<file path="src/rtl/baud_gen_frac.sv">
// Fractional baud-rate generator: sample_tick at div_int + div_frac/2^FRAC_BITS clocks average,
// with bit_tick / mid_tick derived from an oversample counter and a shadowed divisor.
module baud_gen_frac #(
  parameter int DIV_WIDTH    = 16,
  parameter int FRAC_BITS    = 4,
  parameter int OVERSAMPLE   = 16,
  parameter int DEF_DIV_INT  = 81,
  parameter int DEF_DIV_FRAC = 6
) (
  input  logic                 clk,
  input  logic                 reset,
  input  logic                 enable,
  input  logic                 resync,
  input  logic                 div_wr,
  input  logic [DIV_WIDTH-1:0] div_int,
  input  logic [FRAC_BITS-1:0] div_frac,
  output logic                 sample_tick,
  output logic                 bit_tick,
  output logic                 mid_tick,
  output logic                 cfg_pending,
  output logic                 cfg_err
);

  localparam int OW = $clog2(OVERSAMPLE);
  localparam logic [OW-1:0]        OS_LAST  = OW'(OVERSAMPLE - 1);
  localparam logic [OW-1:0]        OS_MID   = OW'(OVERSAMPLE / 2 - 1);
  localparam logic [OW-1:0]        OS_ONE   = OW'(1);
  localparam logic [DIV_WIDTH:0]   CNT_ONE  = (DIV_WIDTH + 1)'(1);
  localparam logic [DIV_WIDTH-1:0] DEF_INT  = DIV_WIDTH'(DEF_DIV_INT);
  localparam logic [FRAC_BITS-1:0] DEF_FRAC = FRAC_BITS'(DEF_DIV_FRAC);

  logic [DIV_WIDTH:0]   cnt;
  logic [DIV_WIDTH:0]   per;
  logic [FRAC_BITS-1:0] acc;
  logic [OW-1:0]        os_cnt;
  logic [DIV_WIDTH-1:0] int_cur;
  logic [FRAC_BITS-1:0] frac_cur;
  logic [DIV_WIDTH-1:0] sh_int;
  logic [FRAC_BITS-1:0] sh_frac;

  logic                 tick_edge;
  logic                 apply;
  logic                 wr_ok;
  logic [FRAC_BITS:0]   acc_sum;
  logic [DIV_WIDTH:0]   per_next;

  always_comb begin
    tick_edge = enable && !resync && (cnt == (per - CNT_ONE));
    apply     = cfg_pending && (tick_edge || !enable || resync);
    wr_ok     = (div_int != '0);
    acc_sum   = {1'b0, acc} + {1'b0, frac_cur};
    // the fractional carry stretches the next period by one clock
    per_next  = {1'b0, int_cur} + {{DIV_WIDTH{1'b0}}, acc_sum[FRAC_BITS]};
  end

  always_ff @(posedge clk) begin
    if (!reset) begin
      cnt         <= '0;
      per         <= {1'b0, DEF_INT};
      acc         <= '0;
      os_cnt      <= '0;
      int_cur     <= DEF_INT;
      frac_cur    <= DEF_FRAC;
      sh_int      <= '0;
      sh_frac     <= '0;
      sample_tick <= 1'b0;
      bit_tick    <= 1'b0;
      mid_tick    <= 1'b0;
      cfg_pending <= 1'b0;
      cfg_err     <= 1'b0;
    end else begin
      sample_tick <= tick_edge;
      bit_tick    <= tick_edge && (os_cnt == OS_LAST);
      mid_tick    <= tick_edge && (os_cnt == OS_MID);
      cfg_err     <= div_wr && !wr_ok;

      if (resync) begin
        cnt    <= '0;
        os_cnt <= '0;
        acc    <= '0;
        per    <= {1'b0, int_cur};
      end else if (tick_edge) begin
        cnt    <= '0;
        acc    <= acc_sum[FRAC_BITS-1:0];
        per    <= per_next;
        os_cnt <= (os_cnt == OS_LAST) ? '0 : os_cnt + OS_ONE;
      end else if (enable) begin
        cnt <= cnt + CNT_ONE;
      end

      // switchover overrides the period bookkeeping above; os_cnt keeps its phase
      if (apply) begin
        int_cur  <= sh_int;
        frac_cur <= sh_frac;
        per      <= {1'b0, sh_int};
        acc      <= '0;
        cnt      <= '0;
      end

      if (div_wr && wr_ok) begin
        sh_int      <= div_int;
        sh_frac     <= div_frac;
        cfg_pending <= 1'b1;
      end else if (apply) begin
        cfg_pending <= 1'b0;
      end
    end
  end

endmodule

</file>
<file path="config.mk">
export PLATFORM = ihp-sg13g2
export DESIGN_NAME = baud_gen_frac
export DESIGN_NICKNAME = d
export VERILOG_FILES = /design/src/rtl/baud_gen_frac.sv
export SDC_FILE = /design/constraint.sdc
export NUM_CORES = 1
export LEC_CHECK = 0
export BUFFER_PORTS_ARGS = -buffer_cell sg13g2_buf_1
export CAP_MARGIN = 30
export CORE_MARGIN = 22
export CORE_UTILIZATION = 41
export CTS_BUF_LIST = sg13g2_buf_4
export CTS_CLUSTER_SIZE = 8
export DETAILED_ROUTE_END_ITERATION = 6
export SLEW_MARGIN = 5
export SYNTH_ARGS = -nofsm -noshare
export SYNTH_HDL_FRONTEND = slang
export SYNTH_SLANG_ARGS = --single-unit
</file>
<file path="constraint.sdc">
create_clock -name clk -period 4.4 [get_ports clk]
set_clock_uncertainty 0.05 [all_clocks]
set_input_delay 0.22 -clock clk [delete_from_list [all_inputs] [get_ports clk]]
set_output_delay 0.22 -clock clk [all_outputs]
set_load 0.02 [all_outputs]
</file>
==> flow_summary.toml, run 1 <==
[status]
status = "finished with violations"
failed_checks = "fanout limit"

[placement]
finalWeightedCongestion = 0.534
pre_cts_ws_ns = 2.10
numPortBuffers = 29
post-place-cells = 660
dpl-instance-area_sq_um = 9640
place.detailed.hpwl_um = 11500

[synthesis]
synth-seq-cells = 87
post-synth-top-count-cell = "sg13g2_dfrbpq_1"
netlist_area_sq_um = 9060
synth.yosys.warnings = 1
biggest_area_contributors_in_the_synthesized_netlist = "sg13g2_dfrbpq_1, sg13g2_xnor2_1, sg13g2_nand2_1"
synth_flop_cell = "sg13g2_dfrbpq_1"
synthDominantCellAreaShare_pct = 47.1
synth.cells.most_frequent = "sg13g2_dfrbpq_1, sg13g2_nand2_1, sg13g2_nor2_1"
synthesis.area_per_instance_sq_um = 16.3
seq_area_frac_synth_pct = 47.1
synth_top_cell_by_area = "sg13g2_dfrbpq_1"
post_synth_inst_count = 557
post_synth_num_cell_types = 35

[floorplan]
nWellTaps = 0
die_area_sq_um = 37100
height_of_the_die_um = 193
io_pins = 30
design.core.area_sq_um = 21900
die-width_um = 193
initial_utilization_pct = 41.4
placement_rows = 39

[worst_setup_path]
end_kind = "register"
startpoint_class = "register"
worst-endpoint-required_ns = 4.51
worst_path_max_fanout = 8
setup.reg_to_reg.worst_slack_ns = 2.11
timing_worst_setup_path_type = "register to register"
reg2regPathDepth = 12
critPathArrivalTime_ns = 2.41

[grt]
grt_pass1_vias = 4002
overflow = 0
use_metal4_pct = 0
grt_usage_pct = 5.60
globalRoute.busiestLayer = "Metal2"
grt_max_degree = 17
grt_util_metal2_pct = 14.1
number_of_antenna_violations_at_the_first_check_in_global_routing = 0
wire_length_of_the_first_global_routing_pass_um = 24300
grt_util_metal3_pct = 8.92

[cells_and_area]
postLayoutCoreUtil_pct = 45.5
final_stage_net_count = 704
n_antenna_cell = 0
filler_cell_count = 1339
area.growth.synth_to_final_pct = 9.76
postLayoutCellArea_sq_um = 9940
finish.cell_count_without_fillers = 686
drive_above_1_share_pct = 4.23

[job]
cap_violations = 0

[sta]
final.min_clock_period_ns = 2.29
final_hold_viol_count = 0
max_slew.worst_pin.slew_ns = 0.272
max_clock_freq_mhz = 436
max_slew_violations = 0
drv_fanout = 1
setup_repair_after_global_routing_missed_its_margin = "no"
setup_ws_ns = 2.11
slew_headroom_pct = 89.2
hold-worst-slack_ns = 0.0681
final.period_utilization_pct = 52.1
setup_viol_count_final = 0
tns_ns = 0

[power_and_ir_drop]
power_leakage_nw = 771
overall_power_mw = 1.53
vdd_ir_drop_max_mv = 1.99
power.density_nw_per_um2 = 154

[clock_network]
postCtsSetupRepairBufs = 0
cts_resized = 0
tritoncts_num_sinks = 87
number_of_buffers_created_by_cts = 17
clock_tree_from_tritoncts = "done"
clock_path_buffers = 2
worst_setup_hold_path_clk_slew_ns = 0.05
post_cts_hold_buffer_count = 0
root_buffer = "sg13g2_buf_4"
clkLatencyLatePin_ns = 0.29
htreeDepth = 4

[worst_hold_path]
hp-class = "input pin to register"
hold-path-cell-count = 3

[drt]
routed_wl_um = 14300
postRouteAntennaNets = 0
drc = 0
average_wire_length_per_cell_after_detail_routing_um = 20.9
viasPerCell = 5.47
vias_after_detailed_routing = 3749
detail_route.iter0.violations = 156
drtPass1Iterations = 4
==> state kept, by name (all words and copies together) (netlist names) <==
register	flops
sample_tick	1
sh_frac	4
cnt	17
sh_int	16
cfg_err	1
acc	4
cfg_pending	1
bit_tick	1
int_cur	16
per	17
os_cnt	4
mid_tick	1
frac_cur	4
==> placed cells by master, fill, tap and decap left out, types with 6 or more instances in the layout <==
cell type | Yosys | final
sg13g2_dfrbpq_1 | 87 | 87
sg13g2_tiehi | 1 | 87
sg13g2_nand2_1 | 67 | 67
sg13g2_buf_1 | 21 | 55
sg13g2_nor2_1 | 43 | 43
sg13g2_a21oi_1 | 36 | 36
sg13g2_xnor2_1 | 34 | 34
sg13g2_inv_1 | 24 | 33
sg13g2_nand3_1 | 29 | 29
sg13g2_o21ai_1 | 28 | 28
sg13g2_mux2_1 | 24 | 24
sg13g2_xor2_1 | 24 | 24
sg13g2_and2_1 | 22 | 22
sg13g2_buf_4 | 5 | 17
sg13g2_nor3_1 | 16 | 16
sg13g2_nor2b_1 | 13 | 13
sg13g2_nor4_1 | 9 | 9
sg13g2_or2_1 | 9 | 9
sg13g2_or3_1 | 9 | 9
sg13g2_nand4_1 | 8 | 8
sg13g2_nand2b_1 | 6 | 6
sg13g2_nand2_2 | 6 | 6
==> power breakdown <==
group	switching (mW)	internal (mW)	total, mW
sequential	0.0159	1.09	1.10
combinational	0.0573	0.0425	0.0998
clock	0.177	0.147	0.325
total	0.250	1.28	1.53
==> worst max-delay path, stage by stage (launching register included) <==
cell	delay, ns
sg13g2_dfrbpq_1	0.22
sg13g2_nor4_2	0.21
sg13g2_nand3_1	0.23
sg13g2_or3_1	0.19
sg13g2_a221oi_1	0.20
sg13g2_nand2_2	0.14
sg13g2_nor2_2	0.10
sg13g2_a21oi_2	0.17
sg13g2_nand2_2	0.10
sg13g2_buf_1	0.15
sg13g2_buf_1	0.14
sg13g2_buf_1	0.19
sg13g2_o21ai_1	0.09
==> kinds of logic (layout without fill, tap and decap cells) <==
| family | Yosys count | in the layout | synth area share [%] |
|---|---|---|---|
| other cells | 1 | 87 | 0.0801 |
| buf+inv | 62 | 105 | 6.25 |
| simple gates | 249 | 249 | 24.4 |
| mux | 24 | 24 | 4.81 |
| xor+xnor | 58 | 58 | 9.30 |
| flops | 87 | 87 | 47.1 |
| compound gates | 76 | 76 | 8.09 |
==> layer usage <==
layer,up-vias,routed length (um),part of all wire [%]
Metal5,-,0,0
Metal4,0,195,1.4
Metal3,47,6330,44
Metal2,1615,7780,54
Metal1,2087,-,-
==> final cells by class <==
cell class / count / area, sq um / share of cell area (%)
sequential: 87 / 4260 / 42.9
multi-input combinational: 407 / 4220 / 42.5
tie: 87 / 631 / 6.35
timing repair buffer: 55 / 399 / 4.02
clock buffer: 17 / 247 / 2.48
inverter: 24 / 131 / 1.31
clock inverter: 9 / 49.0 / 0.493
==> worst paths after layout <==
path / startpoint / endpoint
setup / recovery: per[3] / per[10]
hold / removal: div_int[10] / sh_int[10]
setup reg to reg: per[3] / per[10]
hold reg to reg: os_cnt[3] / mid_tick
(Power assumes the default switching activity.)
==> inputs of run 2 (changes only) <==
--- a/config.mk
+++ b/config.mk
@@ -5,6 +5,7 @@
 export SDC_FILE = /design/constraint.sdc
 export NUM_CORES = 1
 export LEC_CHECK = 0
+export ABC_AREA = 1
 export BUFFER_PORTS_ARGS = -buffer_cell sg13g2_buf_1
 export CAP_MARGIN = 30
 export CORE_MARGIN = 22
==> constraint.sdc (replaced) <==
create_clock -name clk -period 2 [get_ports clk]
set_clock_uncertainty 0.05 [all_clocks]
set_input_delay 0.1 -clock clk [delete_from_list [all_inputs] [get_ports clk]]
set_output_delay 0.1 -clock clk [all_outputs]
set_load 0.02 [all_outputs]
==> run 2 against run 1 <==
- combinational power grew to 3.6 times the previous value
- wire length is 9.2% higher
- synthesized cell count is 13% higher
- hold slack hardly changed
- maximum frequency is 1.2% higher
- the flow finishes with violations (fanout limit, setup timing)
- power is 130% higher
- clock power is 130% higher
- global-route usage is 0.49 points higher
- flip-flop and latch count stayed put
- clock-buffer cell count stayed put
==> flow_summary.toml, run 2 <==
[status]
status = "finished with violations"
failed_checks = "fanout limit, setup timing"

[synthesis]
synthesis.area_per_instance_sq_um = 13.9
synth.yosys.warnings = 1
netlist_area_sq_um = 8720
seq_area_frac_synth_pct = 48.9
biggest_area_contributors_in_the_synthesized_netlist = "sg13g2_dfrbpq_1, sg13g2_nand2_1, sg13g2_nor2_1"
synth-seq-cells = 87
synth_top_cell_by_area = "sg13g2_dfrbpq_1"
synth_flop_cell = "sg13g2_dfrbpq_1"
synth.cells.most_frequent = "sg13g2_nand2_1, sg13g2_dfrbpq_1, sg13g2_nor2_1"
synthDominantCellAreaShare_pct = 48.9
post-synth-top-count-cell = "sg13g2_nand2_1"
post_synth_inst_count = 627
post_synth_num_cell_types = 29

[grt]
overflow = 0
number_of_antenna_violations_at_the_first_check_in_global_routing = 0
grt_pass1_vias = 4502
wire_length_of_the_first_global_routing_pass_um = 26000
grt_max_degree = 17
grt_usage_pct = 6.10

[placement]
post-place-cells = 809
numPortBuffers = 29
dpl-instance-area_sq_um = 10100
finalWeightedCongestion = 0.501
place.detailed.hpwl_um = 11900

[worst_setup_path]
timing_worst_setup_path_type = "register to register"
crit_path_frequent_cell = "sg13g2_nand3_1"
startpoint_class = "register"
crit_slowest_cell = "sg13g2_dfrbpq_2"
crit_path_max_incr_delay_ns = 0.19
crit_path_cell_trace = "nor2_2 -> nand4_1 -> nor3_2 -> nand3_1 -> nor3_2 -> nand3_1 -> buf_4 -> nor3_2 -> buf_1 -> nand3_1 -> nand2_1 -> nor2_2 -> nand3_1 -> nand2_2 -> nand2_2 -> buf_1 -> nand3_1 -> buf_8 -> buf_8 -> nor2_2 -> and2_1"
critPathArrivalTime_ns = 2.39
worst-endpoint-required_ns = 2.13
worst_path_max_fanout = 6
end_kind = "register"

[drt]
metal4RoutedLength_um = 354
drtPass1Iterations = 5
viasPerCell = 4.99
vias_after_detailed_routing = 4412
detail_route.iter0.violations = 162
top_signal_layer_used = "Metal4"
postRouteAntennaNets = 0
routed_wl_um = 15600
average_wire_length_per_cell_after_detail_routing_um = 17.7
dr_wl_metal3_um = 6170
routedLengthmetal2_um = 9100
drc = 0

[power_and_ir_drop]
power.density_nw_per_um2 = 305
seq_power_share_pct = 69.0
internal_power_mw = 2.92
power_leakage_nw = 633
net_switching_share_of_the_total_power_pct = 17.7
power_frac_comb_pct = 10.1
clockPowerShare_pct = 20.8
overall_power_mw = 3.55
vdd_ir_drop_max_mv = 9.39
power.net_switching_uw = 628

[sta]
drv_fanout = 1
setup_repair_after_global_routing_missed_its_margin = "yes"
slew_headroom_pct = 91.1
setup_viol_count_final = 66
setup_ws_ns = -0.267
tns_ns = -12.24
final.min_clock_period_ns = 2.27
final.period_utilization_pct = 113
max_slew.worst_pin.slew_ns = 0.223
final_hold_viol_count = 0
max_slew_violations = 0
max_clock_freq_mhz = 441

[clock_network]
root_buffer = "sg13g2_buf_4"
htreeDepth = 4
tritoncts_num_sinks = 87
worst_setup_hold_path_clk_slew_ns = 0.05
number_of_buffers_created_by_cts = 17
clock_path_buffers = 2
clkLatencyLatePin_ns = 0.29
clock_tree_from_tritoncts = "done"

[floorplan]
placement_rows = 38
die-width_um = 190
die_area_sq_um = 36000
height_of_the_die_um = 190
nWellTaps = 0
design.core.area_sq_um = 20900
initial_utilization_pct = 41.7
io_pins = 30

[job]
cap_violations = 0

[cells_and_area]
area.growth.synth_to_final_pct = 33.3
n_antenna_cell = 0
final_stage_net_count = 897
most-common-layout-cells = "sg13g2_buf_1, sg13g2_nand2_1, sg13g2_inv_1, sg13g2_tiehi, sg13g2_dfrbpq_1"
drive_above_1_share_pct = 16.4
finish.cell_count_without_fillers = 885
mostFrequentLayoutCell = "sg13g2_buf_1"
postLayoutCellArea_sq_um = 11600
largestRegisters = "cnt (17), per (17)"
filler_cell_count = 1195

[worst_hold_path]
hp-class = "input pin to register"
[run 2: final cells by class]
type | count | area, sq um | area share, %
Sequential cell | 87 | 4270 | 36.7
Multi-Input combinational cell | 437 | 4150 | 35.7
Timing Repair Buffer | 162 | 1800 | 15.5
Tie cell | 87 | 631 | 5.43
Inverter | 80 | 450 | 3.87
Clock buffer | 17 | 247 | 2.12
Clock inverter | 15 | 81.6 | 0.702
[run 2: through the flow]
step	worst slack (ns)	hold slack (ns)	utilization, %
2_1_floorplan	-0.0477	0.137	-
3_3_place_gp	-0.234	0.221	48.4
3_5_place_dp	-0.325	0.228	48.4
4_1_cts	-0.278	0.0124	54.9
5_1_grt	-0.525	0.0510	55.7
6_report	-0.267	0.0678	55.7
[run 2: timing repair]
item / in CTS / in global routing
endpoints found under the hold margin: 23 / 0
resized for setup: 85 / 33
setup buffers: 19 / 6
setup endpoints to repair: 66 / 66
hold buffers: 24 / 0
pin swaps: 23 / 16
[run 2: power by group through the flow]
stage	registers (mW)	clock network (mW)	logic, mW
after floorplan	2.47	0	0.187
after global placement	2.48	0	0.263
after detailed placement	2.48	0	0.271
after CTS	2.45	0.772	0.344
after global routing	2.45	0.836	0.402
final	2.45	0.739	0.360
[run 2: cell families after synthesis]
group,after synthesis,share of synthesized area (%)
other cells,1,0.0832
flops,87,48.9
simple gates,318,29.5
buf+inv,102,7.53
compound gates,94,9.84
xor+xnor,25,4.16
[run 2: critical path, delay by kind of cell (launching register included)]
kind / cells / cell delay, ns
AND/OR/NAND/NOR: 16 / 1.41
buffers and inverters: 5 / 0.50
flip-flops: 1 / 0.19
[run 2: final timing paths]
path / start / end / slack (ns) / depth (start not counted)
max: per[0] / cnt[15] / -0.27 / 21
min: enable / cnt[0] / 0.07 / 4
min reg2reg: sh_int[5] / sh_int[5] / 0.24 / 2
max reg2reg: per[0] / cnt[15] / -0.27 / 21
[run 2: layer usage]
metal | vias to the layer above | GRT usage (%)
Metal5 | - | 0
Metal4 | 0 | 0
Metal3 | 70 | 9.01
Metal2 | 1843 | 16.2
Metal1 | 2499 | -
==> inputs of run 3 (changes only) <==
--- a/config.mk
+++ b/config.mk
@@ -9,10 +9,12 @@
 export BUFFER_PORTS_ARGS = -buffer_cell sg13g2_buf_1
 export CAP_MARGIN = 30
 export CORE_MARGIN = 22
-export CORE_UTILIZATION = 41
+export CORE_UTILIZATION = 55
 export CTS_BUF_LIST = sg13g2_buf_4
 export CTS_CLUSTER_SIZE = 8
 export DETAILED_ROUTE_END_ITERATION = 6
+export PLACE_DENSITY = 0.78
+export SKIP_CTS_REPAIR_TIMING = 1
 export SLEW_MARGIN = 5
 export SYNTH_ARGS = -nofsm -noshare
 export SYNTH_HDL_FRONTEND = slang
==> run 3 against run 2 <==
- the flow still finishes with violations (fanout limit, setup timing)
- wire length increased by 0.50%
- clock-buffer cell count is the same
- clock power about the same
- critical path depth down 2
- non-clock buffer count decreased by 12
- critical endpoint is now cnt[8]
==> flow_summary.toml, run 3 (synthesized netlist as in run 2, its figures left out) <==
[status]
status = "finished with violations"
failed_checks = "fanout limit, setup timing"

[clock_network]
worst_setup_hold_path_clk_slew_ns = 0.05
number_of_buffers_created_by_cts = 17
root_buffer = "sg13g2_buf_4"
tritoncts_num_sinks = 87
clkLatencyLatePin_ns = 0.30
htreeDepth = 4
clock_path_buffers = 2
clock_tree_from_tritoncts = "done"

[placement]
post-place-cells = 805
dpl-instance-area_sq_um = 10200
numPortBuffers = 29
place.detailed.hpwl_um = 11900
pre_cts_ws_ns = -0.207
finalWeightedCongestion = 0.536

[cells_and_area]
finish.cell_count_without_fillers = 873
most-common-layout-cells = "sg13g2_nand2_1, sg13g2_buf_1, sg13g2_inv_1, sg13g2_tiehi, sg13g2_dfrbpq_1"
drive_above_1_share_pct = 13.3
n_antenna_cell = 0
final_stage_net_count = 885
area.growth.synth_to_final_pct = 30.4
postLayoutCellArea_sq_um = 11400
mostFrequentLayoutCell = "sg13g2_nand2_1"
largestRegisters = "cnt (17), per (17)"

[drt]
viasPerCell = 5.22
postRouteAntennaNets = 0
drtPass1Iterations = 5
average_wire_length_per_cell_after_detail_routing_um = 18.0
routed_wl_um = 15700
detail_route.iter0.violations = 282
vias_after_detailed_routing = 4553
drc = 0

[sta]
final.period_utilization_pct = 113
max_clock_freq_mhz = 444
setup_ws_ns = -0.254
drv_fanout = 1
max_slew_violations = 0
setup_viol_count_final = 66
final_hold_viol_count = 0
tns_ns = -12.64
slew_headroom_pct = 91.4
max_slew.worst_pin.slew_ns = 0.217
final.min_clock_period_ns = 2.25
setup_repair_after_global_routing_missed_its_margin = "yes"

[floorplan]
nWellTaps = 0
design.core.area_sq_um = 15700
io_pins = 30
height_of_the_die_um = 170
die-width_um = 170
placement_rows = 33
initial_utilization_pct = 55.6
die_area_sq_um = 28900

[worst_setup_path]
worst-endpoint-required_ns = 2.11
startpoint_class = "register"
worst_path_max_fanout = 7
end_kind = "register"
worst_setup_path_start = "per[0]"
timing_worst_setup_path_type = "register to register"
r2r-start = "per[0]"
crit_path_cell_trace = "nor2_2 -> nand4_1 -> nor3_2 -> nand4_1 -> nor3_2 -> buf_1 -> nand4_1 -> nand2_1 -> nand2_1 -> nand2b_1 -> nand2_1 -> nand3_1 -> nand2_2 -> nand2_2 -> buf_2 -> nand3_1 -> buf_8 -> buf_4 -> nor3_1"
crit_path_max_incr_delay_ns = 0.20
critPathArrivalTime_ns = 2.36
crit_slowest_cell = "sg13g2_dfrbpq_2"

[power_and_ir_drop]
power_leakage_nw = 340
vdd_ir_drop_max_mv = 10.2
power.density_nw_per_um2 = 311
overall_power_mw = 3.54

[grt]
grt_max_degree = 17
overflow = 0
grt_usage_pct = 7.12
number_of_antenna_violations_at_the_first_check_in_global_routing = 0
wire_length_of_the_first_global_routing_pass_um = 24300
grt_pass1_vias = 4209

[job]
cap_violations = 0

[worst_hold_path]
hold_path_startpoint = "div_int[9]"
hp-class = "input pin to register"
-- run 3: cell count changes in the layout (fill, tap and decap cells not counted), sizes merged --
| cell | change |
|---|---|
| buf | -12 |
-- run 3: cell type report --
class | count | area (sq um)
clock buffers | 17 | 247
clock inverters | 15 | 81.6
fillers | 703 | 4310
inverters | 80 | 454
multi-input cells | 437 | 4080
flip-flops and latches | 87 | 4270
tie cells | 87 | 631
repair buffers | 150 | 1620
-- run 3: path summary, 6_finish.rpt --
check | to | slack [ns] | cells past startpoint
setup / recovery | cnt[8] | -0.25 | 19
hold / removal | sh_int[9] | 0.005 | 3
setup reg to reg | cnt[8] | -0.25 | 19
hold reg to reg | sh_int[10] | 0.24 | 2
-- run 3: per-layer routing --
layer / wire (um) / GRT usage, % / vias to the layer above
Metal4: 762 / 0.253 / 7
Metal1: - / - / 2464
Metal2: 8970 / 19.3 / 1935
Metal3: 5910 / 10.1 / 147
Metal5: 62 / 0 / -
-- run 3: through the flow --
| stage | util [%] | hold slack, ns |
|---|---|---|
| 2_1_floorplan | - | 0.137 |
| 3_3_place_gp | 64.8 | 0.220 |
| 3_5_place_dp | 64.8 | 0.230 |
| 4_1_cts | 66.9 | -0.0814 |
| 5_1_grt | 72.5 | 0.00491 |
| 6_report | 72.5 | 0.00500 |
-- run 3: power by group --
| group | switching (mW) | internal, mW | total, mW |
|---|---|---|---|
| clock network | 0.406 | 0.333 | 0.740 |
| registers | 0.0355 | 2.41 | 2.45 |
| logic | 0.187 | 0.162 | 0.349 |
-- run 3: worst max-delay path, delay by kind of cell (launching register included) --
family / cells / cell delay [ns]
and+or+nand+nor: 15 / 1.44
buffers and inverters: 4 / 0.45
DFF: 1 / 0.20
